[src/rtl/pulse_sequencer_pkg.sv]
// Shared types and width helpers for the pulse-phase sequencer.
package pulse_seq_pkg;

  typedef enum logic [1:0] {
    IDLE  = 2'd0,
    RUN   = 2'd1,
    FAULT = 2'd2
  } seq_state_t;

  function automatic int unsigned clog2_min1(input int unsigned n);
    return (n < 2) ? 32'd1 : 32'($clog2(n));
  endfunction

  function automatic int unsigned sel_width(input int unsigned n_reply);
    return clog2_min1(n_reply);
  endfunction

  function automatic int unsigned phase_width(input int unsigned n_phase);
    return clog2_min1(n_phase);
  endfunction

endpackage

[src/rtl/pulse_sequencer_reply_capture.sv]
// Registered rising-edge detector for the reply lines; an event shows one cycle after its edge.
module pulse_reply_capture #(
  parameter int unsigned N_REPLY = 3
) (
  input  logic               clk,
  input  logic               resetn,
  input  logic [N_REPLY-1:0] reply_in,
  output logic [N_REPLY-1:0] rep_evt
);

  logic [N_REPLY-1:0] reply_q;

  always_ff @(posedge clk) begin
    if (!resetn) begin
      reply_q <= '0;
      rep_evt <= '0;
    end else begin
      reply_q <= reply_in;
      rep_evt <= reply_in & ~reply_q;
    end
  end

endmodule

[src/rtl/pulse_sequencer.sv]
// Pulse-phase sequencer: walks N_PHASE phases, waiting on selected replies, with halt, step and timeout fault.
module pulse_sequencer
  import pulse_seq_pkg::*;
#(
  parameter  int unsigned N_PHASE     = 8,
  parameter  int unsigned N_REPLY     = 3,
  parameter  int unsigned TIMEOUT_CYC = 255,
  localparam int unsigned SEL_W       = sel_width(N_REPLY),
  localparam int unsigned PH_W        = phase_width(N_PHASE)
) (
  input  logic                     clk,
  input  logic                     resetn,
  input  logic                     start_pulse,
  input  logic                     halt_req,
  input  logic                     step_mode,
  input  logic                     step_pulse,
  input  logic                     clear_fault,
  input  logic [N_REPLY-1:0]       reply_in,
  input  logic [N_PHASE-1:0]       wait_mask,
  input  logic [N_PHASE*SEL_W-1:0] reply_sel,
  output logic [PH_W-1:0]          phase,
  output logic [N_PHASE-1:0]       at_phase,
  output logic [N_PHASE-1:0]       leave_phase,
  output logic                     cycle_done,
  output logic                     busy,
  output logic                     fault,
  output logic [PH_W-1:0]          fault_phase
);

  localparam int unsigned T_W    = clog2_min1(TIMEOUT_CYC + 1);
  localparam logic [T_W-1:0] T_LAST = T_W'(TIMEOUT_CYC);
  localparam logic [PH_W-1:0] PH_LAST = PH_W'(N_PHASE - 1);

  seq_state_t       state_q, state_d;
  logic [PH_W-1:0]  phase_q, phase_d;
  logic [PH_W-1:0]  fault_phase_q, fault_phase_d;
  logic             hit_q, hit_d;
  logic             step_ok_q, step_ok_d;
  logic             halt_pend_q, halt_pend_d;
  logic [T_W-1:0]   tcnt_q, tcnt_d;

  logic [N_REPLY-1:0] rep_evt;
  logic [SEL_W-1:0]   sel;
  logic               evt_sel;
  logic               is_wait;
  logic               advance;

  pulse_reply_capture #(.N_REPLY(N_REPLY)) u_capture (
    .clk      (clk),
    .resetn   (resetn),
    .reply_in (reply_in),
    .rep_evt  (rep_evt)
  );

  always_ff @(posedge clk) begin
    if (!resetn) begin
      state_q       <= IDLE;
      phase_q       <= '0;
      fault_phase_q <= '0;
      hit_q         <= 1'b0;
      step_ok_q     <= 1'b0;
      halt_pend_q   <= 1'b0;
      tcnt_q        <= '0;
    end else begin
      state_q       <= state_d;
      phase_q       <= phase_d;
      fault_phase_q <= fault_phase_d;
      hit_q         <= hit_d;
      step_ok_q     <= step_ok_d;
      halt_pend_q   <= halt_pend_d;
      tcnt_q        <= tcnt_d;
    end
  end

  // Selected reply source; indices beyond N_REPLY never produce an event.
  always_comb begin
    sel     = '0;
    evt_sel = 1'b0;
    for (int unsigned i = 0; i < N_PHASE; i++)
      if (phase_q == PH_W'(i)) sel = reply_sel[i*SEL_W +: SEL_W];
    for (int unsigned k = 0; k < N_REPLY; k++)
      if (sel == SEL_W'(k)) evt_sel = rep_evt[k];
    is_wait = wait_mask[phase_q];
    advance = (state_q == RUN) && (!is_wait || hit_q || evt_sel) &&
              (!step_mode || step_ok_q);
  end

  always_comb begin
    state_d       = state_q;
    phase_d       = phase_q;
    fault_phase_d = fault_phase_q;
    hit_d         = hit_q;
    step_ok_d     = step_ok_q;
    halt_pend_d   = halt_pend_q;
    tcnt_d        = tcnt_q;
    unique case (state_q)
      IDLE: begin
        if (start_pulse) begin
          state_d     = RUN;
          phase_d     = '0;
          hit_d       = 1'b0;
          step_ok_d   = 1'b0;
          halt_pend_d = 1'b0;
          tcnt_d      = '0;
        end
      end
      RUN: begin
        if (halt_req)   halt_pend_d = 1'b1;
        if (step_pulse) step_ok_d   = 1'b1;
        if (advance) begin
          step_ok_d = 1'b0;
          hit_d     = 1'b0;
          tcnt_d    = '0;
          phase_d   = phase_q + 1'b1;
          // A halt request in the final phase still stops at this wrap.
          if (phase_q == PH_LAST && (halt_pend_q || halt_req)) begin
            state_d     = IDLE;
            halt_pend_d = 1'b0;
            phase_d     = '0;
          end
        end else if (is_wait && !hit_q) begin
          if (evt_sel) begin
            hit_d = 1'b1;
          end else if (TIMEOUT_CYC != 0) begin
            if (tcnt_q == T_LAST) begin
              state_d       = FAULT;
              fault_phase_d = phase_q;
            end else begin
              tcnt_d = tcnt_q + 1'b1;
            end
          end
        end
      end
      FAULT: begin
        if (clear_fault) begin
          state_d     = IDLE;
          phase_d     = '0;
          hit_d       = 1'b0;
          step_ok_d   = 1'b0;
          halt_pend_d = 1'b0;
          tcnt_d      = '0;
        end
      end
      default: state_d = IDLE;
    endcase
  end

  always_comb begin
    at_phase    = '0;
    leave_phase = '0;
    if (state_q == RUN) at_phase[phase_q] = 1'b1;
    if (advance) leave_phase[phase_q] = 1'b1;
  end

  assign phase       = phase_q;
  assign cycle_done  = leave_phase[N_PHASE-1];
  assign busy        = (state_q == RUN);
  assign fault       = (state_q == FAULT);
  assign fault_phase = fault_phase_q;

endmodule

[config.mk]
export PLATFORM = ihp-sg13g2
export DESIGN_NAME = pulse_sequencer
export DESIGN_NICKNAME = d
export VERILOG_FILES = /design/src/rtl/pulse_sequencer_pkg.sv /design/src/rtl/pulse_sequencer_reply_capture.sv /design/src/rtl/pulse_sequencer.sv
export SDC_FILE = /design/constraint.sdc
export NUM_CORES = 1
export LEC_CHECK = 0
export BUFFER_PORTS_ARGS = -buffer_cell sg13g2_buf_2
export CAP_MARGIN = 20
export CORE_ASPECT_RATIO = 1.25
export CORE_MARGIN = 24
export CORE_UTILIZATION = 54
export CTS_CLUSTER_SIZE = 4
export DETAILED_ROUTE_END_ITERATION = 8
export PLACE_DENSITY = 0.87
export SLEW_MARGIN = 20
export SYNTH_ARGS = -nofsm -noshare
export SYNTH_HDL_FRONTEND = slang
export SYNTH_SLANG_ARGS = --single-unit
[constraint.sdc]
create_clock -name clk -period 2.7 [get_ports clk]
set_input_delay 0.675 -clock clk [delete_from_list [all_inputs] [get_ports clk]]
set_output_delay 0.675 -clock clk [all_outputs]
set_load 0.01 [all_outputs]
# After elaboration in Yosys (flattened, before gate mapping)
# Cells that the tools add are included.
dict set report classes {
  n_addsub 2
  n_lt_le_gt_ge 2
  eq_ne 22
  mux 50
  n_bitwise 4
  n_reduce_logical 23
}
# cell n
set op_table {}
lappend op_table {{8-bit two-way mux} 8}
lappend op_table {{2-bit two-way mux} 15}
lappend op_table {{8-bit case mux with 3 select lines} 1}
lappend op_table {{1-bit two-way mux} 15}
lappend op_table {{3-bit == test, second input constant} 4}
lappend op_table {{3-bit two-way mux} 4}
lappend op_table {{6-bit AND reduction} 2}
lappend op_table {{5-bit AND reduction} 2}
lappend op_table {{3-bit by 1-bit != test with 1-bit output, second input constant} 3}
lappend op_table {{3-bit by 2-bit != test with 1-bit output, second input constant} 3}
lappend op_table {{1-bit case mux with 3 select lines} 3}
lappend op_table {{3-bit case mux with 3 select lines} 1}
lappend op_table {{8-bit by 1-bit adder with 8-bit output, second input constant} 1}
lappend op_table {{8-bit == test, second input constant} 1}
lappend op_table {{4-bit AND reduction} 2}
lappend op_table {{3-bit by 2-bit == test with 1-bit output, second input constant} 2}
lappend op_table {{2-bit case mux with 3 select lines} 1}
lappend op_table {{1-bit logical AND} 5}
lappend op_table {{2-bit by 1-bit == test with 1-bit output, second input constant} 2}
lappend op_table {{2-bit == test, second input constant} 2}
lappend op_table {{2-bit zero test} 2}
lappend op_table {{1-bit logical OR} 4}
lappend op_table {{3-bit by 4-bit less-than comparator with 1-bit output, second input constant} 1}
lappend op_table {{2-bit != test, second input constant} 2}
lappend op_table {{14 further kinds} 17}
dict set report totals {
  register_bits 25
  out_inout_bits 25
  wordCells 112
}

# Depth between registers and ports, before layout
dict set report logic_depth {
  word_depth 18
  mapped_depth 10
  depth_no_buf 7
}

# Modules after synthesis
# A second synthesis with hierarchy kept.
dict set report unflattened {
  hier_cells 203
  hier_area_um2 3129.7
}
# mod instances cells_per_inst area_each_um2
set modules_own_cells {}
lappend modules_own_cells {pulse_sequencer 1 190 2757.7}
lappend modules_own_cells {pulse_reply_capture 1 13 372.0}

# Worst setup path after synthesis
# Ideal clock, no wire load.
dict set report synth_path {
  path_kind {input to output}
  from {input port reply_sel[2]}
  to {output port leave_phase[0]}
  t_arrival_ps 1797
  slack_ps 228
  cell_stages 8
  path_cell_list {mux2_1 mux2_1 a221oi_1 and2_1 buf_8 o21ai_1 nand2b_1 nor3_1}
}
dict set report synth_between {
  elab_chain_cells 15
  elab_cells_between_ends 17
  cone_classes {eq/ne: 2; mux: 11; reduce/logical: 4}
}
# item line_no
set synth_lines {}
lappend synth_lines {{start: declaration} pulse_sequencer.sv:20} ;# input logic [N_PHASE*SEL_W-1:0] reply_sel,
lappend synth_lines {{2-bit two-way mux (*) (7 in series)} pulse_sequencer.sv:80} ;# if (phase_q == PH_W'(i)) sel = reply_sel[i*SEL_W +: SEL_W];
lappend synth_lines {{2-bit zero test} pulse_sequencer.sv:82} ;# if (sel == SEL_W'(k)) evt_sel = rep_evt[k];
lappend synth_lines {{1-bit two-way mux (2 in series)} pulse_sequencer.sv:82}
lappend synth_lines {{1-bit two-way mux (*)} pulse_sequencer.sv:82}
lappend synth_lines {{1-bit logical OR (*)} pulse_sequencer.sv:84} ;# advance = (state_q == RUN) && (!is_wait || hit_q || evt_sel) &&
lappend synth_lines {{1-bit logical AND (*) (2 in series)} pulse_sequencer.sv:84}
lappend synth_lines {{8-bit two-way mux (*)} pulse_sequencer.sv:152} ;# if (advance) leave_phase[phase_q] = 1'b1;
lappend synth_lines {{end: declaration} pulse_sequencer.sv:23} ;# output logic [N_PHASE-1:0] leave_phase,
# Mark *: on every way between the ends. The rest lies on a longest branch, timed or not.

# Worst setup path after layout
dict set report layout_path {
  from {input port reply_sel[7]}
  to {output port leave_phase[0]}
}
dict set report layout_between {
  elab_chain_cells 13
  elab_cells_between_ends 15
  cone_classes {eq/ne: 2; mux: 9; reduce/logical: 4}
}
# item line_no
set layout_lines {}
lappend layout_lines {{2-bit two-way mux (*) (5 in series)} pulse_sequencer.sv:80}
lappend layout_lines {{2-bit zero test} pulse_sequencer.sv:82}
lappend layout_lines {{1-bit two-way mux (2 in series)} pulse_sequencer.sv:82}
lappend layout_lines {{1-bit two-way mux (*)} pulse_sequencer.sv:82}
lappend layout_lines {{1-bit logical OR (*)} pulse_sequencer.sv:84}
lappend layout_lines {{1-bit logical AND (*) (2 in series)} pulse_sequencer.sv:84}
lappend layout_lines {{8-bit two-way mux (*)} pulse_sequencer.sv:152}
# Marks and branches as above.

==> reports/results.tsv <==
metric	value	unit
fin_worst_skew	0.00719	ns
cp.required	2.03	ns
cts_root_buf	buf_4	
whs	0.223	ns
clock_path_buffers	2	
fin_nets	363	
outcome	completed	
power_leakage	132	nW
n_antenna_cell	0	
cap_violations	0	
die_h	137	um
grtUsagemetal4	0.00167	
cts-buffers-inserted	5	
timing.fmax	391	MHz
syn_inst	234	
taps	0	
crit_type	input port to output pin	
post-place-ws	0.153	ns
setup-tns-final	0	ns
place_congestion	0.555	
finalSetupViolCount	0	
placed_cell_area	4050	um^2
grt_pass1_wl	11900	um
first_iter_violations	110	
fp.coreArea	5910	um^2
dieWidth	119	um
power.total	0.773	mW
drv_slew	0	
multi_input_area	1940	um^2
num_rows	22	
arrival	1.88	ns
max_slew_margin	0.863	
yosysTopAreaCell	dfrbpq_1	
vias	1945	
post-route-min-period	2.56	ns
stdcell_count	330	
grtUsagemetal3	0.0924	
cts_tree	done	
synth_area_leaders	dfrbpq_1 (36%), a21oi_1 (5.8%), o21ai_1 (5.6%)	
worstPathMaxFanout	4	
period_share	0.948	
drc_errors	0	
yosysSeqAreaShare	0.358	
grt_pass1_vias	1924	
final_cell_mix	buf_2 (58), nor2_1 (26), dfrbpq_1 (25), tiehi (25), a21oi_1 (22)	
synth_top_flop_cell	dfrbpq_1	
io_pins	59	
worst_pin_slew	0.344	ns
wl_metal4	373	um
clkSlewWorstSetupHoldPaths	0.05	ns
wl_per_cell	23.2	um
critPathCaptureType	output pin	
initial_utilization	0.580	
postSynthAreaPerCell	14.6	um^2
worst_slack	0.141	ns
dp_hpwl	6380	um
cts_htree_levels	2	
seq_area	1220	um^2
grt.overflow.total	0	
grt_antenna_before_repair	0	
grtUsagemetal2	0.171	
peakVddDrop	0.00139	V
ys_warn_count	1	
busiest_layer	Metal2	
synth-seq-cells	25	
drtPass1Iterations	4	
rsz0062_at_grt	false	
fillers	295	
drt-vias-per-instance	5.89	
routed_wl	7640	um
synthesis.area	3430	um^2
p_per_area	186	nW/um^2
wl_metal3	3110	um
wl_metal2	4160	um
syn_to_final_growth	21.1	%
hp-class	flop to flop	
postRouteAntennaNets	0	
portBuffers	58	
r2r_setup_slack	0.76	ns
synth_top_area_frac	0.358	
hold_violations	0	
clk_latency	0.20	ns
placed_cells	322	
synthDistinctLibCells	34	
postCtsSetupRepairBufs	0	
startpoint_type	input port	
dieArea	16300	um^2
postLayoutCoreUtil	0.702	
grt_max_degree	9	
cts.sinks	25	
grtUsageTotal	0.0642	
final_cell_area	4150	um^2
drv_fanout	0	
final_common_cell	buf_2	
drive_above_1_share	0.218	
==> worst paths after layout <==
check,from,to,depth (start not counted)
max,reply_sel[7],leave_phase[0],9
min,u_capture.reply_q[1],u_capture.rep_evt[1],1
max reg2reg,phase[2],tcnt_q[5],9
min reg2reg,u_capture.reply_q[1],u_capture.rep_evt[1],1
==> worst max-delay path, stage by stage <==
cell	delay, ns
buf_2	0.06
mux2_1	0.11
mux4_1	0.26
mux2_2	0.19
and2_1	0.10
o21ai_1	0.11
nand2b_1	0.16
nor3_1	0.11
buf_2	0.12
==> timing repair <==
action / 4_1_cts / 5_1_grt
gates resized for setup: 0 / 2
hold buffers: 0 / 0
endpoints found under the setup margin: 0 / 4
==> cell type report <==
class | count | area share
clock buffer | 5 | 0.0175
clock inverter | 3 | 0.00394
inverter | 11 | 0.0144
multi-input combinational | 186 | 0.467
sequential | 25 | 0.295
tie | 25 | 0.0437
timing repair buffer | 75 | 0.158
==> cells in the mapped netlist, types with 3 or more instances <==
master,instances
a21oi_1,22
dfrbpq_1,25
buf_8,5
inv_1,11
nand3b_1,4
and2_1,8
nor2_1,26
nor2b_1,9
o21ai_1,21
nor3_1,12
nor4_1,5
nand3_1,9
mux2_1,8
buf_1,4
nand2_1,19
a221oi_1,8
or2_1,5
mux4_1,3
nand2b_1,10
==> power breakdown <==
part	internal, mW	switching, mW
combinational	0.0450	0.0610
clock	0.0718	0.0803
sequential	0.510	0.00440
==> per-layer routing <==
layer,part of all wire,up-vias
Metal5,0,-
Metal1,-,1023
Metal2,0.54,853
Metal3,0.41,69
Metal4,0.049,0
==> state kept, by name (all words and copies together), names as in the netlist <==
| name | cells |
|---|---|
| tcnt_q | 8 |
| fault_phase | 3 |
| phase | 3 |
| u_capture.rep_evt | 3 |
| u_capture.reply_q | 3 |
| state_q | 2 |
| halt_pend_q | 1 |
| hit_q | 1 |
| step_ok_q | 1 |
==> logic make-up (layout without fill, tap and decap cells) <==
family          Yosys count  in the layout  share of synthesized area
flops                    25             25                      0.358
compound gates           54             54                      0.158
other cells               1             25                    0.00212
buf+inv                  22             94                     0.0763
simple gates            119            119                      0.318
mux                      13             13                     0.0874
Power figures use the tool's default switching activity.
